[src/rtl/sat_pkg.sv]
// Shared types and sizing for the clause streamer and its clause table.
package sat_pkg;

  localparam int NUM_CLAUSE = 16;
  localparam int LIT_W      = 11;
  localparam int CLA_LEN    = 3;
  localparam int CW         = $clog2(NUM_CLAUSE);

  // Table depth expressed at the width of num_cla, for saturating compares.
  localparam logic [CW:0] NUM_CLAUSE_W = (CW+1)'(NUM_CLAUSE);

  // One literal, two's complement; zero marks an empty literal slot.
  typedef logic signed [LIT_W-1:0] lit_t;

  // One clause, lit[0] in the least significant bits.
  typedef logic [CLA_LEN*LIT_W-1:0] cla_t;

  typedef enum logic [1:0] {
    IDLE   = 2'd0,
    STREAM = 2'd1,
    DRAIN  = 2'd2,
    DONE   = 2'd3
  } stream_state_t;

  // Clamp a requested clause count to the table depth.
  function automatic logic [CW:0] clamp_num(input logic [CW:0] n);
    return (n > NUM_CLAUSE_W) ? NUM_CLAUSE_W : n;
  endfunction

endpackage

[src/rtl/clause_table.sv]
// Clause table: NUM_CLAUSE x cla_t register file, one write port,
// one combinational read port, asynchronous clear.
module clause_table
  import sat_pkg::*;
(
  input  logic          clk,
  input  logic          rst_n,
  input  logic          we,
  input  logic [CW-1:0] waddr,
  input  cla_t          wdata,
  input  logic [CW-1:0] raddr,
  output cla_t          rdata
);

  cla_t mem [NUM_CLAUSE];

  // Store host writes; the whole table clears on reset.
  // NOTE: this table is built from flops, so it can take an async clear; a RAM macro could not be reset like this.
  always_ff @(posedge clk or posedge rst_n) begin
    if (rst_n) begin
      for (int i = 0; i < NUM_CLAUSE; i++) begin
        mem[i] <= '0;
      end
    end else if (we) begin
      mem[waddr] <= wdata;
    end
  end

  assign rdata = mem[raddr];

endmodule

[src/rtl/clause_stream_ctrl.sv]
// Clause streamer: replays the host-loaded clause table into the clause
// arbiter one clause per cycle, then watches carb_empty/conflict to report
// completion or conflict back to the host. rst_n is active-high.
module clause_stream_ctrl
  import sat_pkg::*;
(
  input  logic          clk,
  input  logic          rst_n,
  input  logic          host_we,
  input  logic [CW-1:0] host_addr,
  input  cla_t          host_clause,
  input  logic          host_uc_we,
  input  lit_t          host_uc,
  input  logic [CW:0]   num_cla,
  input  logic          go,
  input  logic          carb_stall,
  input  logic          carb_empty,
  input  logic          conflict,
  output logic          mem2carb_start,
  output logic          mem2carb_finish,
  output cla_t          mem2carb_clause,
  output logic          mem2carb_uc_valid,
  output lit_t          mem2carb_uc,
  output logic          busy,
  output logic          done,
  output logic          sat_conflict
);

  stream_state_t state;
  logic [CW:0]   cnt;         // clauses in this pass, saturated
  logic [CW:0]   rd_ptr;      // next table entry to issue; stops at cnt
  logic          first_beat;  // next issued beat carries the unit clause
  logic          empty_seen;  // carb was idle on the previous DRAIN cycle
  lit_t          uc_reg;
  cla_t          rd_clause;
  logic          table_we;
  logic          last_beat;

  // Host writes only land while idle, so the table is stable during a pass.
  assign table_we  = host_we && (state == IDLE);
  assign last_beat = (rd_ptr == cnt - 1'b1);
  assign busy      = (state == STREAM) || (state == DRAIN);

  clause_table u_table (
    .clk   (clk),
    .rst_n (rst_n),
    .we    (table_we),
    .waddr (host_addr),
    .wdata (host_clause),
    .raddr (rd_ptr[CW-1:0]),
    .rdata (rd_clause)
  );

  // Initial unit-clause register, loadable only while idle.
  always_ff @(posedge clk or posedge rst_n) begin
    if (rst_n) begin
      uc_reg <= '0;
    end else if (host_uc_we && (state == IDLE)) begin
      uc_reg <= host_uc;
    end
  end

  // Pass FSM and registered mem2carb outputs.
  always_ff @(posedge clk or posedge rst_n) begin
    if (rst_n) begin
      state             <= IDLE;
      cnt               <= '0;
      rd_ptr            <= '0;
      first_beat        <= 1'b0;
      empty_seen        <= 1'b0;
      mem2carb_start    <= 1'b0;
      mem2carb_finish   <= 1'b0;
      mem2carb_clause   <= '0;
      mem2carb_uc_valid <= 1'b0;
      mem2carb_uc       <= '0;
      done              <= 1'b0;
      sat_conflict      <= 1'b0;
    end else begin
      // Beat strobes default low; payloads hold their last value.
      // NOTE: non-blocking assignments let later branches override these defaults without ordering races.
      mem2carb_start    <= 1'b0;
      mem2carb_finish   <= 1'b0;
      mem2carb_uc_valid <= 1'b0;

      case (state)
        IDLE: begin
          if (go) begin
            cnt          <= clamp_num(num_cla);
            rd_ptr       <= '0;
            first_beat   <= 1'b1;
            done         <= 1'b0;
            sat_conflict <= 1'b0;
            state        <= STREAM;
          end
        end

        STREAM: begin
          if (conflict) begin
            sat_conflict <= 1'b1;
            state        <= IDLE;
          end else if (!carb_stall) begin
            if (cnt == '0) begin
              // Empty pass: a single finish beat carrying only the unit clause.
              mem2carb_finish   <= 1'b1;
              mem2carb_uc_valid <= 1'b1;
              mem2carb_uc       <= uc_reg;
              empty_seen        <= 1'b0;
              state             <= DRAIN;
            end else begin
              mem2carb_start    <= 1'b1;
              mem2carb_clause   <= rd_clause;
              mem2carb_finish   <= last_beat;
              mem2carb_uc_valid <= first_beat;
              if (first_beat) begin
                mem2carb_uc <= uc_reg;
              end
              first_beat <= 1'b0;
              rd_ptr     <= rd_ptr + 1'b1;
              if (last_beat) begin
                empty_seen <= 1'b0;
                state      <= DRAIN;
              end
            end
          end
        end

        DRAIN: begin
          if (conflict) begin
            sat_conflict <= 1'b1;
            state        <= IDLE;
          end else if (carb_empty) begin
            if (empty_seen) begin
              done  <= 1'b1;
              state <= DONE;
            end else begin
              empty_seen <= 1'b1;
            end
          end else begin
            empty_seen <= 1'b0;
          end
        end

        DONE: begin
          state <= IDLE;
        end

        default: begin
          state <= IDLE;
        end
      endcase
    end
  end

endmodule
[config.mk]
export PLATFORM = ihp-sg13g2
export DESIGN_NAME = clause_stream_ctrl
export DESIGN_NICKNAME = d
export VERILOG_FILES = /design/src/rtl/sat_pkg.sv /design/src/rtl/clause_table.sv /design/src/rtl/clause_stream_ctrl.sv
export SDC_FILE = /design/constraint.sdc
export NUM_CORES = 1
export LEC_CHECK = 0
export BUFFER_PORTS_ARGS = -buffer_cell sg13g2_buf_4
export CORE_UTILIZATION = 50
export CTS_BUF_LIST = sg13g2_buf_4
export CTS_CLUSTER_SIZE = 4
export DETAILED_ROUTE_END_ITERATION = 10
export GPL_TIMING_DRIVEN = 0
export PLACE_DENSITY = 0.78
export SLEW_MARGIN = 20
export SYNTH_ARGS = -nofsm -noshare
export SYNTH_HDL_FRONTEND = slang
export SYNTH_HIERARCHICAL = 1
export SYNTH_SLANG_ARGS = --single-unit
[constraint.sdc]
create_clock -name clk -period 13.6 [get_ports clk]
set_input_delay 2.04 -clock clk [delete_from_list [all_inputs] [get_ports clk]]
set_output_delay 2.04 -clock clk [all_outputs]
set_load 0.03 [all_outputs]
# [Yosys cells after proc, flatten, opt, wreduce, memory -nomap -nowiden]
# Index checks and enable logic that the tools add are counted.
[totals] wordCells=131 register_bits=602
[op_classes] n_lt_le_gt_ge=4 n_addsub=2 n_eq_ne=17 n_bitwise=5 mux=54 reduce_logical=20
[op_table] cell="$bwmux 528" count=1
[op_table] cell="$bmux 33 s4" count=1
[op_table] cell="$demux 33 s4" count=1
[op_table] cell="$mux 33" count=3
[op_table] cell="$mux 1" count=27
[op_table] cell="$mux 5" count=5
[op_table] cell="$mux 11" count=2
[op_table] cell="$reduce_and 5->1" count=4
[op_table] cell="$mux 2" count=8
[op_table] cell="$ne 2x2->1 const B" count=7
[op_table] cell="$ge 5x5->1 const B" count=2
[op_table] cell="$not 4->5" count=2
[op_table] cell="$pmux 5 s2" count=1
[op_table] cell="$reduce_bool 2->1" count=5
[op_table] cell="$ne 3x3->1 const B" count=3
[op_table] cell="$pmux 1 s2" count=4
[op_table] cell="$pmux 2 s4" count=1
[op_table] cell="$reduce_and 4->1" count=2
[op_table] cell="$add 5x1->5 const B" count=1
[op_table] cell="$eq 5x5->1" count=1
[op_table] cell="$gt 5x5->1 const B" count=1
[op_table] cell="$logic_not 5->1" count=1
[op_table] cell="$lt 5x1->1 const B" count=1
[op_table] cell="$sub 5x1->5 const B" count=1
[op_table] cell="12 further kinds" count=17

# [Longest topological paths before layout]
# Gate-level depths: netlist of run 1.
[depth] depth_word=7 depth_mapped=10 mapped_depth_nobuf=5

# [Cells and area by module]
# The synthesis of run 1 kept the hierarchy.
[modules_own_cells] mod="clause_table" n_inst=1 area_each_um2=44971.0 seq_area_each_um2=25866.1 cells_per_inst=1498
[modules_own_cells] mod="clause_stream_ctrl" n_inst=1 area_each_um2=5777.0 seq_area_each_um2=3625.2 cells_per_inst=237

# [Worst setup path after synthesis of run 1]
# Ideal clock, no wire load.
[synth_path] path_type="input to register" from="input host_we" to="register u_table/mem[462] (netlist bit)" setup_ns=0.123 arrival_ns=2.816 cell_stages=8 required_time_ns=13.477 slack_ns=10.660 cell_sequence="and2_1 -> buf_8 -> nand3b_1 -> buf_4 -> nor3_2 -> buf_8 -> buf_16 -> mux2_2"
[synth_via] elab_chain_len=1
[synth_rtl] item="start, declared" line_no="clause_stream_ctrl.sv:9" rtl="input logic host_we,"
[synth_rtl] item="$logic_and 1x1->1" line_no="clause_stream_ctrl.sv:40" rtl="assign table_we = host_we && (state == IDLE);"
[synth_rtl] item="end signal, assigned by index" line_no="clause_table.sv:25" rtl="mem[waddr] <= wdata;"
[synth_rtl] item="end, declared" line_no="clause_table.sv:15" rtl="cla_t mem [NUM_CLAUSE];"
# Every way passes these cells.
# A chain may end at the register's enable or synchronous reset.

# [Final worst setup path of run 1]
[layout_path] from="register state[1]" to="output busy"
[layout_via] elab_chain_len=2
[layout_rtl] item="start, declared" line_no="clause_stream_ctrl.sv:29" rtl="stream_state_t state;"
[layout_rtl] item="start signal, assigned" line_no="clause_stream_ctrl.sv:66" rtl="state <= IDLE;"
[layout_rtl] item="start signal, assigned" line_no="clause_stream_ctrl.sv:93" rtl="state <= STREAM;"
[layout_rtl] item="start signal, assigned" line_no="clause_stream_ctrl.sv:100" rtl="state <= IDLE;"
[layout_rtl] item="$eq 2x1->1 or $eq 2x2->1 (tied branches)" line_no="clause_stream_ctrl.sv:42" rtl="assign busy = (state == STREAM) || (state == DRAIN);"
[layout_rtl] item="$logic_or 1x1->1 *" line_no="clause_stream_ctrl.sv:42"
[layout_rtl] item="end, declared" line_no="clause_stream_ctrl.sv:24" rtl="output logic busy,"
# Mark *: on every way between the ends. The rest lies on a longest branch, timed or not.

==> results of run 1 <==
==> routing by layer <==
metal / routed length [um] / share of wire
Metal5: 10 / 0.000090
Metal4: 2660 / 0.024
Metal3: 53500 / 0.48
Metal2: 54700 / 0.49
==> critical path, stage by stage (launching register included) <==
cell	delay, ns
dfrbpq_1	0.19
buf_2	0.09
buf_1	0.17
xor2_1	0.18
buf_4	0.15
==> stage by stage <==
stage	TNS, ns	utilization
final	0	0.567
after detailed placement	0	0.536
after global routing	0	0.567
after floorplan	0	-
after global placement	-86.84	0.519
after CTS	0	0.567
==> cells in the final DEF (no fill, tap or decap), types with 2 or more instances in the layout <==
| cell type | instances |
|---|---|
| a21oi_1 | 11 |
| nor2b_2 | 2 |
| inv_1 | 6 |
| nor3_2 | 6 |
| nand4_1 | 3 |
| nand3_1 | 2 |
| buf_2 | 12 |
| or3_1 | 4 |
| nor4_2 | 2 |
| buf_1 | 310 |
| nand2b_1 | 9 |
| a21o_1 | 3 |
| mux2_2 | 32 |
| nor2b_1 | 4 |
| inv_2 | 3 |
| nor2_1 | 7 |
| nand2_1 | 45 |
| nor2_2 | 10 |
| nand2b_2 | 4 |
| a22oi_1 | 67 |
| and2_1 | 5 |
| mux4_1 | 132 |
| mux2_1 | 556 |
| o21ai_1 | 13 |
| buf_4 | 312 |
| buf_8 | 56 |
| buf_16 | 20 |
| a21oi_2 | 3 |
| dfrbpq_1 | 602 |
| nand3b_1 | 4 |
| nor3_1 | 4 |
| xnor2_1 | 2 |
==> synthesized netlist by cell type, drive strengths merged <==
cell / count / area, um^2
nor4: 2 / 43.5
nor2: 17 / 160
a21oi: 14 / 143
and2: 5 / 45.4
o21ai: 13 / 118
a22oi: 67 / 727
nand4: 3 / 32.7
or3: 4 / 50.8
nand2b: 13 / 140
dfrbpq: 602 / 29500
xnor2: 2 / 29.0
nor2b: 6 / 61.7
nand2: 46 / 337
mux2: 588 / 10700
inv: 8 / 47.2
a21o: 3 / 38.1
nor3: 10 / 134
xor2: 1 / 14.5
nand3: 2 / 18.1
mux4: 132 / 5030
nand3b: 4 / 50.8
buf: 193 / 3310
==> power by group through the flow <==
stage                     clock [mW]  combinational (mW)  sequential, mW
after CTS                       1.02                1.51            3.75
after global placement             0                1.41            3.84
after detailed placement           0                1.51            3.77
final                           1.04                1.52            3.75
after global routing            1.11                1.60            3.80
after floorplan                    0                1.05            3.81
==> kinds of logic after synthesis <==
logic type / after synthesis / synth area share
multiplexers: 720 / 0.310
flip-flops: 602 / 0.581
buffers and inverters: 201 / 0.0661
AND/OR/NAND/NOR: 112 / 0.0212
AO/OA/AOI/OAI: 97 / 0.0202
XOR/XNOR: 3 / 0.000858
==> worst min-delay path by stage <==
stage / startpoint / slack [ns] / cells after the start / to
3_5_place_dp: first_beat / 0.30 / 2 / first_beat
5_1_grt: first_beat / 0.32 / 2 / first_beat
2_1_floorplan: first_beat / 0.27 / 2 / first_beat
4_1_cts: first_beat / 0.31 / 2 / first_beat
3_3_place_gp: first_beat / 0.29 / 2 / first_beat
6_report: first_beat / 0.31 / 2 / first_beat
==> cell type report <==
class | instances | area [um^2] | share of cell area
repair buffers | 308 | 2770 | 0.0490
plain buffers | 193 | 3310 | 0.0585
clock inverters | 1 | 7.26 | 0.000128
flip-flops and latches | 602 | 29500 | 0.521
clock buffers | 209 | 3030 | 0.0536
inverters | 8 | 47.2 | 0.000834
multi-input cells | 932 | 17900 | 0.317
==> results.yml, run 1 <==
yosys:
  yosysUniqueCellTypes: 34
  synth_area_um2: 50800
  syn_area_per_cell_um2: 29.3
  yosys_warnings: 4
  syn-instance-count: 1735
  ys_seq_elements: 602
  syn-num-nets: 1796
  synth_seq_area_share: 0.581
worst_setup_path:
  arrival_ns: 1.38
  rrSetupSlack_ns: 11.35
  worstSetupPathType: "register to output port"
  r2r_cells: 11
  cp-start-kind: "register"
  crit_start: "state[1]"
  crit_path_end: "busy"
  cp_max_fo: 8
  critical_path_required_ns: 11.56
  rr_startpoint: "state[1]"
  end_kind: "output port"
  reg2reg_to: "u_table/mem[118]"
timing:
  min_period_ns: 3.42
  slew_violations: 0
  hold_violations: 0
  hold_ws_ns: 0.307
  rsz0062_at_grt: "false"
  period_share: 0.252
  tightestPinTransition_ns: 0.711
  slew_headroom: 0.717
  skew_ns: 0.0215
  drv_fanout: 1
  fin_ws_ns: 10.18
  fmax_mhz: 292
  setup_viol: 0
job:
  maxCapViolations: 0
power:
  p_per_area_nw_per_um2: 111
  p_leak_nw: 3170
  p_seq_frac: 0.595
  vdd_ir_drop_max_mv: 1.81
  design_power_total_mw: 6.30
  clkPwrFrac: 0.164
  share_comb_of_total_power: 0.241
  swShare: 0.215
  switchingPower_mw: 1.36
  internal_power_mw: 4.94
global_route:
  grt_use_metal4: 0.000842
  metal2_usage: 0.263
  grt_pass1_vias: 18400
  track_usage: 0.114
  grt_pass1_wl_mm: 159
  antenna_found_initial: 0
  grt-busiest-layer: "Metal2"
  overflow: 0
  grtUsagemetal3: 0.199
  grt_max_degree: 17
placed_design:
  dp_worst_setup_slack_ns: 9.84
  placedCellCount: 2043
  dp_hpwl_mm: 82.5
  placed_area_um2: 53500
  gp_congestion: 0.482
  port_buffers: 74
drt:
  antenna_left: 0
  dr.pass1.iters: 5
  vias_per_cell: 7.56
  wire_per_inst_um: 49.2
  routed_wl_mm: 111
  drc: 0
  drt-initial-drc-count: 880
  vias: 17000
final_layout:
  design_area_um2: 56600
  largest_register_ffs: 528
  n_fill_cell: 4716
  top_register: "u_table/mem"
  drive_above_1_share: 0.206
  largestRegisters: "u_table/mem x528, mem2carb_clause x33"
  area_growth_pct: 11.5
  n_antenna_cell: 0
  final_nets: 2306
  instances_no_fill: 2253
die:
  dieHeight_um: 354
  die_area_um2: 125000
  die_w_um: 354
  core_um2: 99800
  start_util: 0.508
  num_rows: 83
  tapCellCount: 0
  io_pins: 111
clock_tree:
  post-cts-setup-buffer-count: 0
  cts_tree: "built"
  cts_hold_buf: 0
  cts_sinks: 602
  clockBufferDepth: 4
  cts_root_buffer: "buf_4"
  ctsResizeCount: 0
  cts_inserted_buffers: 200
  insertion_delay_ns: 0.60
  clk_pin_slew_ns: 0.03
  cts_max_level: 5
status:
  violations: "max-fanout violations"
  status: "finished with violations"
hold_path:
  hold_class: "register to register"
Note: power is estimated with default switching activity, not from simulation.
==> run 2, diff against run 1 <==
==> constraint.sdc (replaced) <==
create_clock -name clk -period 3.2 [get_ports clk]
set_input_delay 0.48 -clock clk [delete_from_list [all_inputs] [get_ports clk]]
set_output_delay 0.48 -clock clk [all_outputs]
set_load 0.03 [all_outputs]
==> results.yml, run 2 (synthesized netlist as in run 1, its figures left out) <==
clock_tree:
  cts_sinks: 602
  ctsResizeCount: 0
  cts_inserted_buffers: 200
  post-cts-setup-buffer-count: 0
  cts_tree: "built"
  insertion_delay_ns: 0.60
  cts_root_buffer: "buf_4"
  clockBufferDepth: 4
  cts_max_level: 5
  clk_pin_slew_ns: 0.04
drt:
  dr.pass1.iters: 5
  drc: 0
  antenna_left: 0
  routed_wl_mm: 111
  wire_per_inst_um: 49.1
  drt-initial-drc-count: 979
  vias_per_cell: 7.52
  vias: 17100
timing:
  hold_violations: 0
  slew_headroom: 0.713
  min_period_ns: 2.26
  hold_ws_ns: 0.0897
  setup_viol: 0
  drv_fanout: 1
  rsz0062_at_grt: "false"
  period_share: 0.707
  tightestPinTransition_ns: 0.719
  fmax_mhz: 442
  skew_ns: 0.0274
  slew_violations: 0
final_layout:
  n_fill_cell: 4693
  n_antenna_cell: 0
  seq_area_um2: 29500
  largestRegisters: "u_table/mem x528, mem2carb_clause x33"
  final_common_cell: "dfrbpq_1"
  layout_common_cells: "dfrbpq_1 (602), mux2_1 (556), buf_1 (314)"
  area_growth_pct: 11.8
  multi_input_area_um2: 17900
  top_register: "u_table/mem"
  final_nets: 2319
  drive_above_1_share: 0.204
  largest_register_ffs: 528
global_route:
  overflow: 0
  grt_pass1_wl_mm: 159
  track_usage: 0.114
  grt_pass1_vias: 18500
  antenna_found_initial: 0
  grt_max_degree: 17
placed_design:
  dp_hpwl_mm: 82.5
  port_buffers: 74
  gp_congestion: 0.484
power:
  design_power_total_mw: 26.8
  p_leak_nw: 3160
  vdd_ir_drop_max_mv: 10.7
  p_per_area_nw_per_um2: 473
hold_path:
  hold_class: "input pin to register"
die:
  core_um2: 99800
  start_util: 0.508
  num_rows: 83
  tapCellCount: 0
  io_pins: 111
  die_w_um: 354
  dieHeight_um: 354
  die_area_um2: 125000
worst_setup_path:
  cp-start-kind: "register"
  critical_path_required_ns: 3.66
  cp_max_fo: 8
  end_kind: "register"
  arrival_ns: 2.72
  worstSetupPathType: "register to register"
job:
  maxCapViolations: 0
status:
  violations: "max-fanout violations"
  status: "finished with violations"
## run 2: cell types whose count changed in the layout (fill, tap and decap cells not counted)
cell and delta:
dlygate4sd3_1 +9, buf_1 +4, inv_1 +1, inv_2 -1, inv_4 +1
## run 2: repair_timing
item / in CTS / in global routing
setup endpoints to repair: 0 / 0
endpoints found under the hold margin: 0 / 9
hold buffers: 0 / 9
## run 2: layout make-up
class,instances,area share
inverter,8,0.000927
buffer,193,0.0583
timing repair buffer,321,0.0520
clock buffer,209,0.0535
clock inverter,2,0.000192
multi-input combinational,932,0.315
sequential,602,0.520
## run 2: power breakdown
| group | switching [mW] | total [mW] | internal [mW] |
|---|---|---|---|
| Combinational | 2.61 | 6.49 | 3.88 |
| Sequential | 1.20 | 16.0 | 14.8 |
| Clock | 2.00 | 4.39 | 2.38 |
## run 2: worst paths after layout
kind / cells after the start / slack [ns] / startpoint / end
max in group asynchronous: 7 / 1.78 / rst_n / mem2carb_uc[10]
min in group asynchronous: 4 / 0.45 / rst_n / u_table/mem[84]
max reg2reg: 11 / 0.94 / state[1] / u_table/mem[122]
min reg2reg: 2 / 0.31 / first_beat / first_beat
min: 3 / 0.09 / num_cla[2] / cnt[2]
max: 11 / 0.94 / state[1] / u_table/mem[122]
## run 2: critical path, cell delays in order, from the launching register on
cell      delay, ns
dfrbpq_1       0.18
buf_2          0.09
buf_1          0.15
nor2_1         0.21
and2_1         0.27
buf_8          0.14
nand2b_2       0.11
nor3_2         0.12
buf_4          0.18
buf_8          0.11
buf_1          0.34
mux2_1         0.24
## run 2: through the flow
stage | std cells | setup slack (ns) | setup TNS, ns | util | instance area (um^2)
2_1_floorplan | 1735 | 0.249 | 0 | - | 50800
3_3_place_gp | 1809 | -0.627 | -282.27 | 0.519 | 51800
3_5_place_dp | 2047 | 0.908 | 0 | 0.536 | 53600
4_1_cts | 2258 | 0.875 | 0 | 0.567 | 56600
5_1_grt | 2267 | 0.743 | 0 | 0.568 | 56700
6_report | 2267 | 0.937 | 0 | 0.568 | 56700
## run 2: routing by layer
metal   track usage  vias to the layer above  wire (um)
Metal5            0                        -         48
Metal4      0.00327                        8       2830
Metal3        0.200                      384      54000
Metal2        0.259                     8551      54600
Metal1            -                     8110          -
==> run 3, diff against run 2 <==
--- a/config.mk
+++ b/config.mk
@@ -11,7 +11,7 @@
 export CTS_CLUSTER_SIZE = 4
 export DETAILED_ROUTE_END_ITERATION = 10
 export GPL_TIMING_DRIVEN = 0
-export PLACE_DENSITY = 0.78
+export PLACE_DENSITY = 0.81
 export SLEW_MARGIN = 20
 export SYNTH_ARGS = -nofsm -noshare
 export SYNTH_HDL_FRONTEND = slang
==> constraint.sdc (replaced) <==
create_clock -name clk -period 1.8 [get_ports clk]
set_input_delay 0.27 -clock clk [delete_from_list [all_inputs] [get_ports clk]]
set_output_delay 0.27 -clock clk [all_outputs]
set_load 0.03 [all_outputs]
==> results.yml, run 3 (synthesized netlist as in run 1, its figures left out) <==
status:
  status: "finished with violations"
  violations: "max-fanout violations"
final_layout:
  drive_above_1_share: 0.232
  top_register: "u_table/mem"
  final_common_cell: "dfrbpq_1"
  layout_common_cells: "dfrbpq_1 (602), mux2_1 (556), buf_4 (350)"
  largest_register_ffs: 528
  n_antenna_cell: 0
  n_fill_cell: 4531
  largestRegisters: "u_table/mem x528, mem2carb_clause x33"
  area_growth_pct: 14.5
  final_nets: 2384
  instances_no_fill: 2331
power:
  switchingPower_mw: 10.3
  p_per_area_nw_per_um2: 823
  design_power_total_mw: 47.8
  internal_power_mw: 37.5
  share_comb_of_total_power: 0.244
  p_leak_nw: 3130
  clkPwrFrac: 0.163
  vdd_ir_drop_max_mv: 11.9
  p_seq_frac: 0.593
  swShare: 0.216
placed_design:
  gp_congestion: 0.486
  dp_hpwl_mm: 82.7
  port_buffers: 74
  placedCellCount: 2046
drt:
  wire_per_inst_um: 48.0
  routed_wl_mm: 112
  dr_wl_metal4_mm: 3.45
  dr.pass1.iters: 6
  antenna_left: 0
  vias: 17400
  wl_metal2_mm: 54.7
  vias_per_cell: 7.48
  drc: 0
  wl_metal3_mm: 53.5
  drt-initial-drc-count: 1096
hold_path:
  min_from: "host_addr[0]"
  hold_class: "input pin to register"
clock_tree:
  cts_root_buffer: "buf_4"
  clockBufferDepth: 4
  cts_max_level: 5
  cts_sinks: 602
  cts_tree: "built"
  cts_inserted_buffers: 200
  insertion_delay_ns: 0.60
  clk_pin_slew_ns: 0.04
timing:
  slew_headroom: 0.778
  tightestPinTransition_ns: 0.558
  fmax_mhz: 560
  min_period_ns: 1.79
  hold_violations: 0
  period_share: 0.992
  setup_viol: 0
  drv_fanout: 1
  slew_violations: 0
  fin_tns_setup_ns: 0
  skew_ns: 0.0258
  hold_ws_ns: 0.156
global_route:
  grt_pass1_vias: 18700
  grt_pass1_wl_mm: 161
  overflow: 0
  track_usage: 0.115
  antenna_found_initial: 1
  grt_max_degree: 17
die:
  core_um2: 99800
  dieHeight_um: 354
  start_util: 0.508
  num_rows: 83
  tapCellCount: 0
  io_pins: 111
  die_area_um2: 125000
  die_w_um: 354
worst_setup_path:
  cp-start-kind: "register"
  reg2reg_to: "mem2carb_clause[17]"
  critical_path_required_ns: 2.27
  rr_startpoint: "rd_ptr[0]"
  crit_path_end: "mem2carb_clause[17]"
  worstSetupPathType: "register to register"
  crit_start: "rd_ptr[0]"
  end_kind: "register"
  rrSetupSlack_ns: 0.01
  r2r_cells: 7
  arrival_ns: 2.25
  cp_max_fo: 8
job:
  maxCapViolations: 0
==> run 3: cell count changes in the layout (fill, tap and decap cells not counted), sizes merged <==
cell         delta
inv             -1
dlygate4sd3    +57
buf             +8
==> run 3: timing repair <==
action / 4_1_cts / 5_1_grt
endpoints found under the hold margin: 226 / 5
pin swaps: 2 / 1
gates resized for setup: 68 / 52
setup endpoints to repair: 427 / 266
setup buffers: 7 / 3
hold buffers: 64 / 2
==> run 3: cell type report <==
class / instances / area, um^2 / share of cell area
flip-flops and latches: 602 / 29500 / 0.507
multi-input cells: 932 / 17900 / 0.308
repair buffers: 386 / 4320 / 0.0743
plain buffers: 193 / 3310 / 0.0569
clock buffers: 209 / 3030 / 0.0522
inverters: 8 / 59.9 / 0.00103
clock inverters: 1 / 7.26 / 0.000125
==> run 3: worst min path at each step <==
stage	to	slack, ns	cells after the start
6_report	u_table/mem[526]	0.16	5
5_1_grt	u_table/mem[526]	0.08	5
4_1_cts	uc_reg[4]	0.003	4
3_5_place_dp	first_beat	0.29	2
3_3_place_gp	first_beat	0.28	2
2_1_floorplan	first_beat	0.27	2
==> run 3: per-stage QoR <==
step,setup slack [ns],utilization,cell area [um^2]
floorplan,0.0343,-,50800
global placement,-0.934,0.519,51800
detailed placement,-0.430,0.536,53600
CTS,0.000994,0.579,57800
global route,-0.00169,0.582,58100
finish,0.0150,0.582,58100
==> run 3: power groups by stage <==
| stage | sequential [mW] | combinational [mW] | clock (mW) |
|---|---|---|---|
| 3_5_place_dp | 28.5 | 11.4 | 0 |
| 4_1_cts | 28.3 | 11.6 | 7.67 |
| 5_1_grt | 28.7 | 12.3 | 8.29 |
| 2_1_floorplan | 28.2 | 7.92 | 0 |
| 6_report | 28.4 | 11.7 | 7.78 |
| 3_3_place_gp | 28.3 | 10.7 | 0 |
==> run 3: layer usage <==
| metal | track usage | vias to the layer above | share of wire |
|---|---|---|---|
| Metal4 | 0.00236 | 20 | 0.031 |
| Metal2 | 0.264 | 8737 | 0.49 |
| Metal3 | 0.199 | 439 | 0.48 |
| Metal5 | 0.000326 | - | 0.0027 |
| Metal1 | - | 8235 | - |
==> run 3: worst max-delay path: stages (launching register included) <==
cell      delay, ns
dfrbpq_1       0.20
buf_8          0.10
buf_4          0.12
buf_1          0.44
mux4_1         0.35
a22oi_1        0.09
nand2_1        0.18
mux2_1         0.16
